File: src/rtl/safety_island_pkg.sv
// Island-wide constants and default register-bus types for the safety island.
package safety_island_pkg;

    // Read data returned to the core when a peripheral never answers.
    localparam logic [31:0] BridgeErrVal = 32'hBADCAB1E;

    // Default 32-bit register-bus request/response layout used by the island.
    typedef struct packed {
        logic [31:0] addr;
        logic        write;
        logic [31:0] wdata;
        logic [3:0]  wstrb;
        logic        valid;
    } bridge_reg_req_t;

    typedef struct packed {
        logic [31:0] rdata;
        logic        error;
        logic        ready;
    } bridge_reg_rsp_t;

    // Counter width able to hold 0..cycles; at least one bit so a
    // disabled timeout still elaborates cleanly.
    function automatic int unsigned tmo_cnt_width(input int unsigned cycles);
        return (cycles == 0) ? 1 : $clog2(cycles + 1);
    endfunction

endpackage

File: src/rtl/safety_obi_reg_bridge_tmo.sv
// Saturating wait counter for the OBI-to-regbus bridge. expired_o flags the
// cycle in which the counter sits on TimeoutCycles-1; the caller decides
// whether that cycle really times out (a ready in the same cycle wins).
module safety_obi_reg_bridge_tmo
    import safety_island_pkg::*;
#(
    parameter int unsigned TimeoutCycles = 256
) (
    input  logic clk_i,
    input  logic rst_i,
    input  logic clear_i,
    input  logic enable_i,
    output logic expired_o
);

    localparam int unsigned CntWidth = tmo_cnt_width(TimeoutCycles);

    generate
        if (TimeoutCycles == 0) begin : g_off
            logic w_unused;
            assign w_unused  = ^{clk_i, rst_i, clear_i, enable_i};
            assign expired_o = 1'b0;
        end else begin : g_on
            localparam logic [CntWidth-1:0] CntLast = CntWidth'(TimeoutCycles - 1);
            localparam logic [CntWidth-1:0] CntMax  = CntWidth'(TimeoutCycles);

            logic [CntWidth-1:0] r_cnt;

            // Count waited cycles; clear takes priority, saturate at the top.
            always_ff @(posedge clk_i) begin
                if (rst_i || clear_i) begin
                    r_cnt <= '0;
                end else if (enable_i && (r_cnt != CntMax)) begin
                    r_cnt <= r_cnt + 1'b1;
                end
            end

            assign expired_o = (r_cnt == CntLast);
        end
    endgenerate

endmodule

File: src/rtl/safety_obi_reg_bridge.sv
// Responder-side bridge from the safety core OBI data port to the core-local
// register bus. One outstanding request; every grant gets exactly one
// response, either from the peripheral or from the timeout.
module safety_obi_reg_bridge
    import safety_island_pkg::*;
#(
    parameter int unsigned AddrWidth     = 32,
    parameter int unsigned DataWidth     = 32,
    parameter int unsigned TimeoutCycles = 256,
    parameter type         reg_req_t     = safety_island_pkg::bridge_reg_req_t,
    parameter type         reg_rsp_t     = safety_island_pkg::bridge_reg_rsp_t
) (
    input  logic                   clk_i,
    input  logic                   rst_i,
    input  logic                   data_req_i,
    output logic                   data_gnt_o,
    input  logic                   data_we_i,
    input  logic [DataWidth/8-1:0] data_be_i,
    input  logic [AddrWidth-1:0]   data_addr_i,
    input  logic [DataWidth-1:0]   data_wdata_i,
    output logic                   data_rvalid_o,
    output logic [DataWidth-1:0]   data_rdata_o,
    output logic                   data_err_o,
    output reg_req_t               reg_req_o,
    input  reg_rsp_t               reg_rsp_i,
    output logic                   busy_o,
    output logic                   timeout_o
);

    typedef enum logic [1:0] {
        IDLE,
        BUSY,
        RESP
    } state_e;

    state_e                 r_state;
    state_e                 w_next;

    logic [AddrWidth-1:0]   r_addr;
    logic                   r_we;
    logic [DataWidth/8-1:0] r_be;
    logic [DataWidth-1:0]   r_wdata;
    logic [DataWidth-1:0]   r_rdata;
    logic                   r_err;

    logic w_accept;
    logic w_cap_rsp;
    logic w_cap_tmo;
    logic w_tmo_en;
    logic w_expired;
    logic w_valid;

    // State register.
    always_ff @(posedge clk_i) begin
        if (rst_i) begin
            r_state <= IDLE;
        end else begin
            r_state <= w_next;
        end
    end

    // Next-state and handshake decode; grant never looks at the regbus side.
    always_comb begin
        w_next        = r_state;
        data_gnt_o    = 1'b0;
        data_rvalid_o = 1'b0;
        busy_o        = 1'b0;
        timeout_o     = 1'b0;
        w_valid       = 1'b0;
        w_accept      = 1'b0;
        w_cap_rsp     = 1'b0;
        w_cap_tmo     = 1'b0;
        w_tmo_en      = 1'b0;
        case (r_state)
            IDLE: begin
                data_gnt_o = data_req_i;
                if (data_req_i) begin
                    w_accept = 1'b1;
                    w_next   = BUSY;
                end
            end
            BUSY: begin
                busy_o  = 1'b1;
                w_valid = 1'b1;
                if (reg_rsp_i.ready) begin
                    w_cap_rsp = 1'b1;
                    w_next    = RESP;
                end else begin
                    w_tmo_en = 1'b1;
                    if (w_expired) begin
                        w_cap_tmo = 1'b1;
                        timeout_o = 1'b1;
                        w_next    = RESP;
                    end
                end
            end
            RESP: begin
                busy_o        = 1'b1;
                data_rvalid_o = 1'b1;
                data_gnt_o    = data_req_i;
                if (data_req_i) begin
                    w_accept = 1'b1;
                    w_next   = BUSY;
                end else begin
                    w_next = IDLE;
                end
            end
            default: begin
                w_next = IDLE;
            end
        endcase
    end

    // Request latch and response capture.
    always_ff @(posedge clk_i) begin
        if (rst_i) begin
            r_addr  <= '0;
            r_we    <= 1'b0;
            r_be    <= '0;
            r_wdata <= '0;
            r_rdata <= '0;
            r_err   <= 1'b0;
        end else begin
            if (w_accept) begin
                r_addr  <= data_addr_i;
                r_we    <= data_we_i;
                r_be    <= data_be_i;
                r_wdata <= data_wdata_i;
            end
            if (w_cap_rsp) begin
                r_rdata <= r_we ? '0 : reg_rsp_i.rdata;
                r_err   <= reg_rsp_i.error;
            end else if (w_cap_tmo) begin
                r_rdata <= DataWidth'(BridgeErrVal);
                r_err   <= 1'b1;
            end
        end
    end

    safety_obi_reg_bridge_tmo #(
        .TimeoutCycles(TimeoutCycles)
    ) u_tmo (
        .clk_i    (clk_i),
        .rst_i    (rst_i),
        .clear_i  (w_accept),
        .enable_i (w_tmo_en),
        .expired_o(w_expired)
    );

    // Regbus request: only valid follows the state, the rest stays latched.
    always_comb begin
        reg_req_o       = '0;
        reg_req_o.addr  = r_addr;
        reg_req_o.write = r_we;
        reg_req_o.wdata = r_wdata;
        reg_req_o.wstrb = r_be;
        reg_req_o.valid = w_valid;
    end

    assign data_rdata_o = r_rdata;
    assign data_err_o   = r_err;

endmodule

File: config.mk
export PLATFORM = asap7
export DESIGN_NAME = safety_obi_reg_bridge
export DESIGN_NICKNAME = d
export VERILOG_FILES = /design/src/rtl/safety_island_pkg.sv /design/src/rtl/safety_obi_reg_bridge_tmo.sv /design/src/rtl/safety_obi_reg_bridge.sv
export SDC_FILE = /design/constraint.sdc
export NUM_CORES = 1
export LEC_CHECK = 0
export BUFFER_PORTS_ARGS = -buffer_cell BUFx2_ASAP7_75t_R
export CAP_MARGIN = 5
export CORE_ASPECT_RATIO = 1.25
export CORE_UTILIZATION = 35
export CORNER = BC
export DETAILED_ROUTE_END_ITERATION = 12
export SETUP_SLACK_MARGIN = 10.0
export SLEW_MARGIN = 20
export SYNTH_ARGS = -nofsm -noshare
export SYNTH_HDL_FRONTEND = slang
export SYNTH_HIERARCHICAL = 1
export SYNTH_MINIMUM_KEEP_SIZE = 0
export SYNTH_SLANG_ARGS = --single-unit
export TNS_END_PERCENT = 20
File: constraint.sdc
# times in ps, capacitances in fF
create_clock -name clk_i -period 460 [get_ports clk_i]
set_clock_uncertainty 20 [all_clocks]
set_input_delay 46 -clock clk_i [delete_from_list [all_inputs] [get_ports clk_i]]
set_output_delay 46 -clock clk_i [all_outputs]
set_load 1 [all_outputs]
File: asap7_excerpts/config.mk
# From asap7/config.mk (excerpt)
# The design's config.mk overrides what is set with ?=.
export DONT_USE_CELLS          = *x1p*_ASAP7* *xp*_ASAP7*
export DONT_USE_CELLS          += SDF* ICG*
export MIN_ROUTING_LAYER       ?= M2
export MIN_CLK_ROUTING_LAYER   ?= M4
export MAX_ROUTING_LAYER       ?= M7
File: asap7_excerpts/tech.lef
# From asap7/lef/asap7_tech_1x_201209.lef (excerpt)
LAYER M2
  TYPE ROUTING ;
  DIRECTION HORIZONTAL ;
  WIDTH 0.018 ;
  PITCH 0.045 0.036 ;
END M2
LAYER M3
  TYPE ROUTING ;
  DIRECTION VERTICAL ;
  PITCH 0.036 ;
  WIDTH 0.018 ;
END M3
LAYER M4
  TYPE ROUTING ;
  DIRECTION HORIZONTAL ;
  PITCH 0.048 ;
  WIDTH 0.024 ;
END M4
LAYER M5
  TYPE ROUTING ;
  DIRECTION VERTICAL ;
  PITCH 0.048 ;
  WIDTH 0.024 ;
END M5
LAYER M6
  TYPE ROUTING ;
  DIRECTION HORIZONTAL ;
  PITCH 0.064 ;
  WIDTH 0.032 ;
END M6
LAYER M7
  TYPE ROUTING ;
  DIRECTION VERTICAL ;
  PITCH 0.064 ;
  WIDTH 0.032 ;
  TYPE ROUTING ;
  DIRECTION VERTICAL ;
END M7
# From asap7/lef/asap7sc7p5t_28_R_1x_220121a.lef (excerpt)
SITE asap7sc7p5t
  CLASS CORE ;
  SIZE 0.054 BY 0.270 ;
END asap7sc7p5t
File: asap7_excerpts/setRC.tcl
# From asap7/setRC.tcl (excerpt)
# kohm/um and fF/um, for estimates until the routed wires are extracted.
set_layer_rc -layer M2 -resistance 4.62311E-02 -capacitance 1.84542E-01
set_layer_rc -layer M3 -resistance 3.63251E-02 -capacitance 1.53955E-01
set_layer_rc -layer M4 -resistance 2.03083E-02 -capacitance 1.89434E-01
set_layer_rc -layer M5 -resistance 1.93005E-02 -capacitance 1.71593E-01
set_layer_rc -layer M6 -resistance 1.18619E-02 -capacitance 1.76146E-01
set_layer_rc -layer M7 -resistance 1.25311E-02 -capacitance 1.47030E-01
set_wire_rc -signal -resistance 3.23151E-02 -capacitance 1.73323E-01
set_wire_rc -clock -resistance 5.13971E-02 -capacitance 1.44549E-01
File: asap7_excerpts/cells.lib
/* Excerpt of the cell library that the flow read, with its values unchanged. Cells: for some kinds
   of gate, the type with the most instances after synthesis of run 1. Some cells of the worst setup
   path after synthesis of run 1 are included. Delay tables are given for some arcs of that path.
   Units and nominal conditions, the same in each file, are given once. Everything else is left out.
   */
/* asap7/lib/NLDM/asap7sc7p5t_INVBUF_RVT_FF_nldm_220122.lib.gz */
library (asap7sc7p5t_INVBUF_RVT_FF_nldm_211120) {
  delay_model : table_lookup;
  capacitive_load_unit (1,ff);
  leakage_power_unit : "1pW";
  time_unit : "1ps";
  voltage_unit : "1V";
  input_threshold_pct_fall : 50;
  input_threshold_pct_rise : 50;
  nom_temperature : 0;
  nom_voltage : 0.77;
  output_threshold_pct_fall : 50;
  output_threshold_pct_rise : 50;
  slew_lower_threshold_pct_fall : 10;
  slew_lower_threshold_pct_rise : 10;
  slew_upper_threshold_pct_fall : 90;
  slew_upper_threshold_pct_rise : 90;
  operating_conditions (PVT_0P77V_0C) {
    process : 1;
    temperature : 0;
    voltage : 0.77;
  }
  lu_table_template (delay_template_7x7_x1) {
    variable_1 : input_net_transition;
    variable_2 : total_output_net_capacitance;
  }
  cell (BUFx3_ASAP7_75t_R) {
    area : 0.08748;
    pin (Y) {
      direction : output;
      function : "A";
      timing () {
        related_pin : "A";
        timing_sense : positive_unate;
        timing_type : combinational;
        cell_fall (delay_template_7x7_x1) {
          index_1 ("5, 10, 20, 40, 80, 160, 320");
          index_2 ("1.44, 2.88, 5.76, 11.52, 23.04, 46.08, 92.16");
          values ( \
            "12.1753, 13.7857, 16.5021, 21.2998, 30.376, 48.2728, 83.9723", \
            "13.7892, 15.4008, 18.1104, 22.91, 31.9999, 49.9048, 85.5989", \
            "16.8735, 18.4813, 21.196, 26.0084, 35.091, 52.977, 88.6855", \
            "21.4569, 23.1935, 26.0286, 30.9357, 40.0614, 57.9568, 93.6266", \
            "27.9178, 29.7985, 32.795, 37.8172, 47.0131, 64.9496, 100.498", \
            "36.7644, 38.8452, 42.1467, 47.4446, 56.6964, 74.5096, 110.114", \
            "49.6091, 51.953, 55.6697, 61.3955, 71.0156, 88.8578, 124.479" \
          );
        }
      }
    }
    pin (A) {
      direction : input;
      capacitance : 0.693513;
    }
  }
  cell (INVx1_ASAP7_75t_R) {
    area : 0.04374;
    leakage_power () {
      value : 32.6162;
    }
    pin (Y) {
      direction : output;
      function : "!A";
    }
    pin (A) {
      direction : input;
      capacitance : 0.683716;
    }
  }
}
/* asap7/lib/NLDM/asap7sc7p5t_OA_RVT_FF_nldm_211120.lib.gz */
library (asap7sc7p5t_OA_RVT_FF_nldm_211120) {
  cell (OA211x2_ASAP7_75t_R) {
    area : 0.11664;
    leakage_power () {
      value : 109.87;
    }
    pin (Y) {
      direction : output;
      function : "(A1 * B * C) + (A2 * B * C)";
    }
    pin (A1) {
      direction : input;
      capacitance : 0.541166;
    }
    pin (A2) {
      direction : input;
      capacitance : 0.570419;
    }
    pin (B) {
      direction : input;
      capacitance : 0.437017;
    }
    pin (C) {
      direction : input;
      capacitance : 0.447261;
    }
  }
}
/* asap7/lib/NLDM/asap7sc7p5t_SIMPLE_RVT_FF_nldm_211120.lib.gz */
library (asap7sc7p5t_SIMPLE_RVT_FF_nldm_250407) {
  lu_table_template (delay_template_7x7) {
    variable_1 : input_net_transition;
    variable_2 : total_output_net_capacitance;
  }
  cell (AND2x2_ASAP7_75t_R) {
    area : 0.08748;
    pin (Y) {
      direction : output;
      function : "(A * B)";
      timing () {
        related_pin : "B";
        timing_sense : positive_unate;
        timing_type : combinational;
        cell_rise (delay_template_7x7) {
          index_1 ("5, 10, 20, 40, 80, 160, 320");
          index_2 ("1.44, 2.88, 5.76, 11.52, 23.04, 46.08, 92.16");
          values ( \
            "14.5526, 17.064, 21.3821, 29.3052, 44.6323, 75.0805, 135.871", \
            "16.0074, 18.5079, 22.8394, 30.7643, 46.0984, 76.553, 137.348", \
            "18.674, 21.1732, 25.5252, 33.439, 48.7714, 79.2408, 140.036", \
            "22.2, 24.7497, 29.1523, 37.1895, 52.5519, 83.0027, 143.811", \
            "26.787, 29.3834, 33.8191, 41.8233, 57.2419, 87.7866, 148.593", \
            "32.2677, 35.0826, 39.6322, 47.6557, 62.9111, 93.4601, 154.605", \
            "38.3376, 41.5458, 46.4652, 54.6509, 69.957, 100.328, 161.188" \
          );
        }
      }
    }
    pin (A) {
      direction : input;
      capacitance : 0.565527;
    }
    pin (B) {
      direction : input;
      capacitance : 0.577011;
    }
  }
  cell (OR2x2_ASAP7_75t_R) {
    area : 0.08748;
    cell_leakage_power : 106.799;
    leakage_power () {
      value : 106.799;
    }
    pin (Y) {
      direction : output;
      function : "(A) + (B)";
    }
    pin (A) {
      direction : input;
      capacitance : 0.574119;
    }
    pin (B) {
      direction : input;
      capacitance : 0.572042;
    }
  }
  cell (OR3x1_ASAP7_75t_R) {
    area : 0.08748;
    pin (Y) {
      direction : output;
      function : "(A) + (B) + (C)";
      timing () {
        related_pin : "C";
        timing_sense : positive_unate;
        timing_type : combinational;
        cell_fall (delay_template_7x7) {
          index_1 ("5, 10, 20, 40, 80, 160, 320");
          index_2 ("0.72, 1.44, 2.88, 5.76, 11.52, 23.04, 46.08");
          values ( \
            "19.7481, 22.3152, 26.5745, 33.9556, 47.627, 74.3527, 127.546", \
            "20.6325, 23.1986, 27.4568, 34.8433, 48.5186, 75.2448, 128.466", \
            "22.3352, 24.8895, 29.1497, 36.5426, 50.231, 76.9363, 130.167", \
            "24.8863, 27.5249, 31.9081, 39.4055, 53.1461, 79.8719, 133.097", \
            "28.8688, 31.6153, 36.1276, 43.787, 57.6517, 84.5071, 137.781", \
            "35.5537, 38.5003, 43.2339, 51.0964, 65.1403, 92.0723, 145.468", \
            "46.9844, 50.262, 55.4162, 63.687, 78.1133, 105.19, 158.615" \
          );
        }
      }
    }
    pin (A) {
      direction : input;
      capacitance : 0.653695;
    }
    pin (B) {
      direction : input;
      capacitance : 0.613187;
    }
    pin (C) {
      direction : input;
      capacitance : 0.646268;
    }
  }
}
/* asap7/lib/NLDM/asap7sc7p5t_SEQ_RVT_FF_nldm_220123.lib */
library (asap7sc7p5t_SEQ_RVT_FF_nldm_220123) {
  cell (DFFHQNx1_ASAP7_75t_R) {
    area : 0.2916;
    leakage_power () {
      value : 150.698;
    }
    pin (QN) {
      direction : output;
      function : "IQN";
    }
    pin (CLK) {
      direction : input;
      capacitance : 0.52201;
    }
    pin (D) {
      direction : input;
      capacitance : 0.62135;
    }
    ff (IQN,IQNN) {
      clocked_on : "CLK";
      next_state : "!D";
    }
  }
}
Word level (Yosys, flattened, before mapping)
Cells that the tools add are included.
{"block": "classes", "addsub": 1, "n_eq_ne": 6, "muxes": 23, "n_reduce_logical": 7}
{"operator": "$mux W32", "n": 3}
{"operator": "$mux W1", "n": 16}
{"operator": "$add A9 B1 Y9 const B", "n": 1}
{"operator": "$eq A9 B8 Y1 const B", "n": 1}
{"operator": "$ne A9 B9 Y1 const B", "n": 1}
{"operator": "$mux W2", "n": 3}
{"operator": "$pmux W2 S3", "n": 1}
{"operator": "$reduce_or A2 Y1", "n": 2}
{"operator": "$ne A3 B2 Y1 const B", "n": 1}
{"operator": "$eq A2 B1 Y1 const B", "n": 1}
{"operator": "$eq A2 B2 Y1 const B", "n": 1}
{"operator": "$logic_not A2 Y1", "n": 1}
{"operator": "$ne A2 B2 Y1 const B", "n": 1}
{"operator": "$reduce_and A2 Y1", "n": 1}
{"operator": "$reduce_bool A2 Y1", "n": 1}
{"operator": "$logic_and A1 B1 Y1", "n": 1}
{"operator": "$logic_or A1 B1 Y1", "n": 1}
{"block": "totals", "reg_bits": 113, "in_bits": 106, "out_inout_bits": 107, "elab_cells": 45}

Depth between registers and ports, before layout
Gate-level depths: netlist of run 1.
{"block": "depth", "depth_word": 6, "mapped_depth": 8, "ltp_nobuf": 6}

Cells and area by module
The synthesis of run 1 kept the hierarchy.
{"module": "safety_obi_reg_bridge", "instances": 1, "cells_each": 481, "area_each_um2": 65.085}
{"module": "safety_obi_reg_bridge_tmo", "instances": 1, "cells_each": 60, "area_each_um2": 7.975}

Worst setup path before layout of run 1
No wires, ideal clock.
{"block": "synth_timing", "kind": "register to register", "from": "reg u_tmo.g_on.r_cnt[2]", "to": "reg r_rdata[31], in the netlist data_rdata_o[31]", "setup_time_ps": 14.2, "arrival_ps": 209.2, "required_time_ps": 425.8, "path_slack_ps": 216.6, "path_stages_with_launch": 8, "path_buffers": 1, "period_less_slack_ps": 243.4, "path_cell_list": "DFFHQNx1 OR5x2 NOR2x1 AND2x2 NOR2x1 OR3x1 BUFx3 AOI221x1"}
{"block": "synth_between", "elab_chain_cells": 5}
{"item": "start, declared", "line_no": "safety_obi_reg_bridge_tmo.sv:27", "source": "logic [CntWidth-1:0] r_cnt;"}
{"item": "start signal, assigned", "line_no": "safety_obi_reg_bridge_tmo.sv:34", "source": "r_cnt <= r_cnt + 1'b1;"}
{"item": "$eq A9 B8 Y1", "line_no": "safety_obi_reg_bridge_tmo.sv:38", "source": "assign expired_o = (r_cnt == CntLast);"}
{"item": "net w_expired", "line_no": "safety_obi_reg_bridge.sv:50", "source": "logic w_expired;"}
{"item": "$mux W1", "line_no": "safety_obi_reg_bridge.sv:90", "source": "if (w_expired) begin"}
{"item": "$mux W1", "line_no": "safety_obi_reg_bridge.sv:85", "source": "if (reg_rsp_i.ready) begin"}
{"item": "$mux W1", "line_no": "safety_obi_reg_bridge.sv:74", "source": "case (r_state)"}
{"item": "$reduce_bool A2 Y1 (no source line)"}
{"item": "end signal, assigned", "line_no": "safety_obi_reg_bridge.sv:131", "source": "r_rdata <= r_we ? '0 : reg_rsp_i.rdata;"}
{"item": "end signal, assigned", "line_no": "safety_obi_reg_bridge.sv:134", "source": "r_rdata <= DataWidth'(BridgeErrVal);"}
{"item": "end, declared", "line_no": "safety_obi_reg_bridge.sv:43", "source": "logic [DataWidth-1:0] r_rdata;"}
The timed path passes the listed nets, and every way through them passes these cells.
A chain may end at the register's enable or synchronous reset.

Final worst setup path of run 1
{"block": "layout_timing", "from": "reg r_state[0]", "to": "out timeout_o"}
{"block": "layout_between", "elab_chain_cells": 2}
{"item": "start, declared", "line_no": "safety_obi_reg_bridge.sv:36", "source": "state_e r_state;"}
{"item": "start signal, assigned", "line_no": "safety_obi_reg_bridge.sv:58", "source": "r_state <= w_next;"}
{"item": "$eq A2 B1 Y1", "line_no": "safety_obi_reg_bridge.sv:74"}
{"item": "$mux W1", "line_no": "safety_obi_reg_bridge.sv:74"}
{"item": "end, declared", "line_no": "safety_obi_reg_bridge.sv:27", "source": "output logic timeout_o"}
No other way between the ends.

The excerpt's cells in the synthesized netlist of run 1
{"lib_cell": "DFFHQNx1", "n": 113, "area_um2": 32.951}
{"lib_cell": "INVx1", "n": 112, "area_um2": 4.899}
{"lib_cell": "OA211x2", "n": 71, "area_um2": 8.281}
{"lib_cell": "OR2x2", "n": 70, "area_um2": 6.124}
{"lib_cell": "OR3x1", "n": 6, "area_um2": 0.525}
{"lib_cell": "AND2x2", "n": 5, "area_um2": 0.437}
{"lib_cell": "BUFx3", "n": 5, "area_um2": 0.437}
{"lib_cell": "other types (24)", "n": 159, "area_um2": 19.406}
{"lib_cell": "total", "n": 541, "area_um2": 73.060}

Slew, load and delay along the worst setup path after synthesis of run 1
No wires, ideal clock.
{"block": "synth_path_start", "kind": "register to register", "launch_clk_at_ps": 0.0}
{"lib_cell": "DFFHQNx1", "pins": "CLK -> QN", "edge_in_out": "rise -> fall", "in_slew_ps": 0.0, "fanout": 6, "load_cap_fF": 4.44, "arc_delay_ps": 44.8, "t_out_ps": 44.8}
{"lib_cell": "OR5x2", "pins": "C -> Y", "edge_in_out": "fall -> fall", "in_slew_ps": 32.0, "fanout": 5, "load_cap_fF": 4.58, "arc_delay_ps": 48.8, "t_out_ps": 93.6}
{"lib_cell": "NOR2x1", "pins": "A -> Y", "edge_in_out": "fall -> rise", "in_slew_ps": 22.6, "fanout": 3, "load_cap_fF": 2.07, "arc_delay_ps": 14.2, "t_out_ps": 107.9}
{"lib_cell": "AND2x2", "pins": "B -> Y", "edge_in_out": "rise -> rise", "in_slew_ps": 17.3, "fanout": 3, "load_cap_fF": 2.29, "arc_delay_ps": 19.4, "t_out_ps": 127.3}
{"lib_cell": "NOR2x1", "pins": "B -> Y", "edge_in_out": "rise -> fall", "in_slew_ps": 11.2, "fanout": 5, "load_cap_fF": 4.81, "arc_delay_ps": 17.5, "t_out_ps": 144.8}
{"lib_cell": "OR3x1", "pins": "C -> Y", "edge_in_out": "fall -> fall", "in_slew_ps": 27.6, "fanout": 3, "load_cap_fF": 2.32, "arc_delay_ps": 28.5, "t_out_ps": 173.3}
{"lib_cell": "BUFx3", "pins": "A -> Y", "edge_in_out": "fall -> fall", "in_slew_ps": 16.5, "fanout": 10, "load_cap_fF": 9.30, "arc_delay_ps": 23.1, "t_out_ps": 196.4}
{"lib_cell": "AOI221x1", "pins": "A2 -> Y", "edge_in_out": "fall -> rise", "in_slew_ps": 18.5, "fanout": 1, "load_cap_fF": 0.62, "arc_delay_ps": 12.8, "t_out_ps": 209.2}
{"block": "synth_path_end", "arrival_ps": 209.2, "required_time_ps": 425.8, "path_slack_ps": 216.6}

==> impl_metrics.py, run 1 <==
metrics = {
    "clock_tree": {
        "cts_setup_buffers": 0,
        "htreeDepth": 4,
        "ctsLongestPathBuffers": 2,
        "cts_resized": 0,
        "cts_hold_buf": 66,
        "clock-sinks": 113,
        "numCtsBuffers": 17,
        "path_clk_slew_ps": 11,
        "clkLatencyLatePin_ps": 61,
        "cts_tree": "built",
        "root_buffer": "BUFx4",
    },
    "logic_synthesis": {
        "async_flop_share_pct": 0,
        "ys.flop_type": "DFFHQNx1",
        "synthTopCellsByCount": "113 x DFFHQNx1, 112 x INVx1, 71 x OA211x2",
        "synth_top_area_share_pct": 45.10,
        "synth.most_common_cell": "DFFHQNx1",
        "synth_fp_nets": 647,
        "synth_area_sq_um": 73.06,
        "synthesis.instances": 541,
        "yosysWarnings": 33,
        "avgSynthCellArea_sq_um": 0.1350,
        "ys_seq_area_share_pct": 45.10,
        "yosysTopAreaCell": "DFFHQNx1",
        "ys_seq_elements": 113,
        "synth.top_cells.by_area": "DFFHQNx1 45%, OA211x2 11%, OR2x2 8.4%",
        "ys_types": 31,
    },
    "finish": {
        "diodes": 0,
        "utilization_pct": 49.94,
        "nNetsFinal": 944,
        "drive_above_1_share_pct": 63.22,
        "fin_area_sq_um": 102.2,
        "final_cells": 969,
        "area_growth_pct": 39.93,
    },
    "global_routing": {
        "grt.overflow.total": 0,
        "grt_max_degree": 72,
        "grt_pass1_wl_um": 2770,
        "grt_pass1_vias": 5858,
        "track_usage_pct": 7.859,
    },
    "worst_setup_path": {
        "cp_max_fo": 18,
        "critPathMaxStageDelay_ps": 84,
        "cp-start-kind": "register",
        "crit_required_ps": 394,
        "path_cells": "INVx1 -> AND3x1 -> AND2x2 -> BUFx2",
        "rr_startpoint": "u_tmo/g_on.r_cnt[0]$_SDFFE_PP0P_",
        "r2r_end": "data_rdata_o[4]$_SDFFE_PP0P_",
        "path_buf_inv": 2,
        "end_kind": "primary output",
        "cp_slowest_cell": "DFFHQNx1",
        "critPathTopFamily": "flip-flops",
        "ff2ff_path_depth": 6,
        "rrSetupSlack_ps": 119,
        "arrival_ps": 303,
        "worst-setup-path-type": "register to primary output",
    },
    "run_status": {
        "outcome": "complete, no violations",
    },
    "floorplanning": {
        "die_h_um": 18.15,
        "die_w_um": 14.92,
        "start_util_pct": 35.69,
        "rows": 59,
        "io_pins": 213,
        "coreArea_sq_um": 204.7,
        "die_area_sq_um": 270.9,
    },
    "place": {
        "pre_cts_slack_ps": 129.4,
        "gp_congestion": 0.5833,
        "io_buffers": 212,
        "place_area_sq_um": 88.41,
        "placedCellCount": 828,
        "dp.final_hpwl_um": 1240,
    },
    "timing": {
        "timing.final.crit_share_pct": 80.30,
        "rsz0062_at_grt": "no",
        "finalSetupViolCount": 0,
        "clock.fmax_ghz": 2.707,
        "min_period_ps": 369.4,
        "fin_setup_tns_ps": 0,
        "holdWs_ps": 2.734,
        "slew-limit-headroom_pct": 33.04,
        "fin_ws_ps": 90.63,
        "hold_viol": 0,
        "slew_violations": 0,
        "tightestPinTransition_ps": 214.3,
    },
    "drt": {
        "drt-vias-per-instance": 6.110,
        "antenna_left": 0,
        "m2_length_um": 669,
        "drt-total-wl_um": 1745,
        "wl_m3_um": 792,
        "dr.pass1.iters": 4,
        "post-route-drc-count": 0,
        "highest_layer": "M5",
        "wire_per_inst_um": 1.801,
        "vias": 5921,
        "dr_wl_m4_um": 190,
        "drt_iter0_drc": 239,
    },
    "pwr": {
        "share_comb_of_total_power_pct": 15.7,
        "p_sw_mw": 0.2712,
        "p_total_mw": 1.071,
        "ir_drop_uv": 3328,
        "p_leak_nw": 63.01,
        "p_seq_share_pct": 38.9,
        "intPower_mw": 0.7995,
        "clkPwrFrac_pct": 45.3,
        "powerDensity_nw_per_um2": 10470,
        "p_sw_share_pct": 25.33,
    },
    "worst_hold_path": {
        "worstHoldEndpoint": "r_addr[19]$_SDFFE_PP0P_",
        "holdCritStartpoint": "data_addr_i[19]",
        "hold_class": "input pin to register",
        "min_path_cells": 3,
    },
    "run": {
        "cap_viol_max_count": 0,
    },
}
==> worst min-delay path, stage by stage <==
cell,delay (ps)
BUFx2,10
OR2x2,15
OA211x2,23
==> cell type report <==
class / instances / area (sq um)
Clock buffer: 21 / 4.593
Clock inverter: 11 / 1.283
Fill cell: 1016 / 102.5
Inverter: 115 / 5.074
Multi-Input combinational cell: 268 / 31.26
Sequential cell: 113 / 32.95
Tap cell: 118 / 3.441
Timing Repair Buffer: 323 / 23.63
==> metal layers <==
| layer | vias up | global-route usage (%) |
|---|---|---|
| M7 | - | 0 |
| M6 | 0 | 0 |
| M5 | 0 | 3.354 |
| M4 | 111 | 4.983 |
| M3 | 373 | 14.64 |
| M2 | 3038 | 15.86 |
| M1 | 2399 | - |
==> sequential cells by signal, indices dropped and copies added (netlist names) <==
name,cells
r_we,1
r_be,4
u_tmo/g_on.r_cnt,9
r_state,2
data_err_o,1
r_wdata,32
r_addr,32
data_rdata_o,32
==> cell usage in the layout, fill, tap and decap left out, types with 2 or more instances in the layout <==
master,instances
BUFx24,2
INVx2,3
INVx6,4
AOI221x1,21
AND3x1,5
INVx3,4
BUFx10,16
AOI211x1,2
DFFHQNx1,113
OR2x2,70
AND5x1,14
OA31x2,14
NOR2x1,8
INVx5,2
OA21x2,15
BUFx2,321
NAND2x1,21
OA211x2,71
OR4x1,3
AO21x1,2
INVx1,112
OR3x1,6
NOR3x1,2
AND2x2,5
==> power groups by stage <==
stage	sequential [mW]	clock, mW	combinational, mW
3_3_place_gp	0.427	0	0.147
5_1_grt	0.418	0.505	0.177
4_1_cts	0.417	0.492	0.161
3_5_place_dp	0.428	0	0.148
6_report	0.417	0.485	0.168
2_1_floorplan	0.421	0	0.101
==> how the worst max path moves through the flow <==
stage | from | end | cells after the start
floorplan | u_tmo/g_on.r_cnt[2]$_SDFFE_PP0P_ | data_rdata_o[31]$_SDFFE_PP0P_ | 7
global placement | u_tmo/g_on.r_cnt[0]$_SDFFE_PP0P_ | data_rdata_o[11]$_SDFFE_PP0P_ | 6
detailed placement | u_tmo/g_on.r_cnt[0]$_SDFFE_PP0P_ | data_rdata_o[2]$_SDFFE_PP0P_ | 6
CTS | r_state[0]$_SDFFE_PP0P_ | timeout_o | 4
global route | r_state[0]$_SDFFE_PP0P_ | timeout_o | 4
finish | r_state[0]$_SDFFE_PP0P_ | timeout_o | 4
==> kinds of logic (layout without fill, tap and decap cells) <==
family | after synthesis | in the layout | synth area share (%)
AO/OA/AOI/OAI | 129 | 129 | 25.04
buffers and inverters | 160 | 470 | 12.11
flip-flops | 113 | 113 | 45.10
AND/OR/NAND/NOR | 139 | 139 | 17.74
(Power assumes the default switching activity.)
==> run 2, diff against run 1 <==
- ABC_AREA: unset -> 1
- clock period: 460 -> 310 ps (I/O delays scaled with it)
==> run 2 against run 1 <==
Area after synthesis grew 8.9%. Final area is 27% higher. Register-to-register slack lost 72 ps. Synthesized cell count rose by 24%. Global-route usage grew 0.36 points. Via count up 26%. Sequential share of layout area is 6.8 points lower. Critical endpoint unchanged. Largest power group unchanged.
==> impl_metrics.py, run 2 <==
metrics = {
    "worst_setup_path": {
        "ff2ff_path_depth": 5,
        "rr_startpoint": "r_state[0]$_SDFFE_PP0P_",
        "r2r_end": "r_addr[3]$_SDFFE_PP0P_",
        "end_kind": "primary output",
        "rrSetupSlack_ps": 47,
        "critPathTopFamily": "simple AND/OR/NAND/NOR gates",
        "arrival_ps": 225,
        "worst-setup-path-type": "register to primary output",
        "critPathMaxStageDelay_ps": 56,
        "path_cells": "NOR3x2 -> NAND3x1 -> NOR2x1 -> AND2x2 -> BUFx2",
        "cp_slowest_cell": "DFFHQNx1",
        "crit_required_ps": 259,
        "path_buf_inv": 1,
        "cp-start-kind": "register",
        "cp_max_fo": 5,
    },
    "logic_synthesis": {
        "avgSynthCellArea_sq_um": 0.1182,
        "synth_fp_nets": 779,
        "ys_types": 23,
        "yosysWarnings": 33,
        "ys_seq_area_share_pct": 41.43,
        "synthesis.instances": 673,
        "ys_seq_elements": 113,
        "synth_area_sq_um": 79.53,
        "yosysTopAreaCell": "DFFHQNx1",
        "synth.top_cells.by_area": "DFFHQNx1 41%, AOI21x1 13%, INVx1 10%",
        "synth.most_common_cell": "INVx1",
        "synth_top_area_share_pct": 41.43,
        "synthTopCellsByCount": "186 x INVx1, 113 x DFFHQNx1, 89 x AOI21x1",
        "async_flop_share_pct": 0,
        "ys.flop_type": "DFFHQNx1",
    },
    "global_routing": {
        "grt_pass1_wl_um": 3141,
        "track_usage_pct": 8.220,
        "grt_max_degree": 71,
        "grt.overflow.total": 0,
        "grt_pass1_vias": 6869,
    },
    "finish": {
        "final_cells": 1380,
        "area_growth_pct": 62.64,
        "utilization_pct": 57.47,
        "fin_area_sq_um": 129.4,
        "fillers": 1170,
        "diodes": 0,
        "nNetsFinal": 1349,
        "final_common_cell": "BUFx2",
        "drive_above_1_share_pct": 54.06,
        "final_cell_mix": "581 x BUFx2, 186 x INVx1, 113 x DFFHQNx1",
    },
    "drt": {
        "drt-vias-per-instance": 5.385,
        "drt_iter0_drc": 117,
        "antenna_left": 0,
        "post-route-drc-count": 0,
        "wire_per_inst_um": 1.475,
        "dr.pass1.iters": 4,
        "drt-total-wl_um": 2035,
        "vias": 7431,
    },
    "pwr": {
        "p_sw_share_pct": 27.00,
        "powerDensity_nw_per_um2": 13500,
        "share_comb_of_total_power_pct": 21.7,
        "clkPwrFrac_pct": 42.8,
        "p_sw_mw": 0.4715,
        "p_leak_nw": 74.22,
        "ir_drop_uv": 4789,
        "intPower_mw": 1.275,
        "p_seq_share_pct": 35.5,
        "p_total_mw": 1.746,
    },
    "timing": {
        "finalSetupViolCount": 0,
        "clock.fmax_ghz": 3.629,
        "tightestPinTransition_ps": 245.7,
        "hold_viol": 0,
        "fin_ws_ps": 34.44,
        "min_period_ps": 275.6,
        "slew_violations": 0,
        "holdWs_ps": 1.498,
        "timing.final.crit_share_pct": 88.89,
        "slew-limit-headroom_pct": 23.22,
        "rsz0062_at_grt": "no",
        "fin_setup_tns_ps": 0,
    },
    "floorplanning": {
        "start_util_pct": 35.33,
        "die_w_um": 15.48,
        "rows": 62,
        "io_pins": 213,
        "coreArea_sq_um": 225.1,
        "die_area_sq_um": 291.9,
        "die_h_um": 18.85,
    },
    "worst_hold_path": {
        "holdCritStartpoint": "rst_i",
        "min_path_cells": 3,
        "hold_class": "input pin to register",
        "worstHoldEndpoint": "data_rdata_o[16]$_SDFFE_PP0P_",
    },
    "place": {
        "gp_congestion": 0.5407,
        "place_area_sq_um": 96.43,
        "io_buffers": 212,
        "placedCellCount": 980,
        "dp.final_hpwl_um": 1272,
        "pre_cts_slack_ps": 68.62,
    },
    "clock_tree": {
        "cts_tree": "built",
        "path_clk_slew_ps": 11,
        "clkLatencyLatePin_ps": 61,
        "clock-sinks": 113,
        "htreeDepth": 4,
        "cts_resized": 0,
        "root_buffer": "BUFx4",
        "ctsLongestPathBuffers": 2,
        "numCtsBuffers": 17,
    },
    "run": {
        "cap_viol_max_count": 0,
    },
    "run_status": {
        "outcome": "complete, no violations",
    },
}
run 2: cell count changes in the layout (fill, tap and decap cells not counted), moves of 14 or more:
cell / delta
AO21x1: +67
AND5x1: -14
OA211x2: -71
INVx1: +74
OA31x2: -14
NAND3x1: +16
AOI21x1: +88
BUFx2: +260
AOI221x1: -21
OR2x2: -69
NOR2x1: +44
OAI21x1: +38
AND2x2: +31
run 2: cells by family (layout without fill, tap and decap cells):
kind of cell | after synthesis | count (layout) | share of synthesized area, %
AOI/OAI and AO/OA | 199 | 199 | 26.62
buffers and inverters | 230 | 813 | 14.65
DFF | 113 | 113 | 41.43
and+or+nand+nor | 131 | 131 | 17.31
run 2: timing repair:
item                                   4_1_cts  5_1_grt
hold buffers                               204      164
endpoints found under the hold margin      102       51
setup buffers                                0        0
setup endpoints to repair                    0        0
run 2: final cells by class:
cell class | instances | area [sq um] | share of cell area, %
well taps | 124 | 3.616 | 2.795
repair buffers | 590 | 43.27 | 33.45
clock buffers | 22 | 4.870 | 3.765
inverters | 191 | 8.427 | 6.515
flip-flops and latches | 113 | 32.95 | 25.47
clock inverters | 10 | 1.225 | 0.9468
multi-input cells | 330 | 34.99 | 27.05
run 2: power groups by stage:
stage	clock network (mW)	logic, mW	registers (mW)
after floorplan	0	0.185	0.630
final	0.747	0.378	0.621
after CTS	0.757	0.327	0.620
after global routing	0.775	0.397	0.622
after global placement	0	0.264	0.636
after detailed placement	0	0.264	0.636
run 2: tightest hold or removal path, delay by kind of cell:
kind | cells | cell delay, ps
AO/OA/AOI/OAI | 1 | 11
buffers and inverters | 2 | 48
run 2: routing by layer:
layer | track usage [%] | vias to the layer above | wire length, um
M3 | 16.06 | 397 | 983
M1 | - | 3160 | -
M2 | 16.26 | 3759 | 726
M5 | 3.429 | 0 | 103
M6 | 0 | 0 | 0
M4 | 4.650 | 115 | 221
M7 | 0 | - | 0
run 2: worst max path at each step:
stage                                      from                             to  slack, ps  cells past startpoint
2_1_floorplan  u_tmo/g_on.r_cnt[0]$_SDFFE_PP0P_  data_rdata_o[11]$_SDFFE_PP0P_         81                      8
3_3_place_gp   u_tmo/g_on.r_cnt[0]$_SDFFE_PP0P_   data_rdata_o[9]$_SDFFE_PP0P_         70                      7
3_5_place_dp   u_tmo/g_on.r_cnt[0]$_SDFFE_PP0P_   data_rdata_o[9]$_SDFFE_PP0P_         69                      7
4_1_cts        u_tmo/g_on.r_cnt[0]$_SDFFE_PP0P_                      timeout_o         30                      5
5_1_grt        u_tmo/g_on.r_cnt[0]$_SDFFE_PP0P_                      timeout_o         22                      5
6_report       u_tmo/g_on.r_cnt[0]$_SDFFE_PP0P_                      timeout_o         34                      5
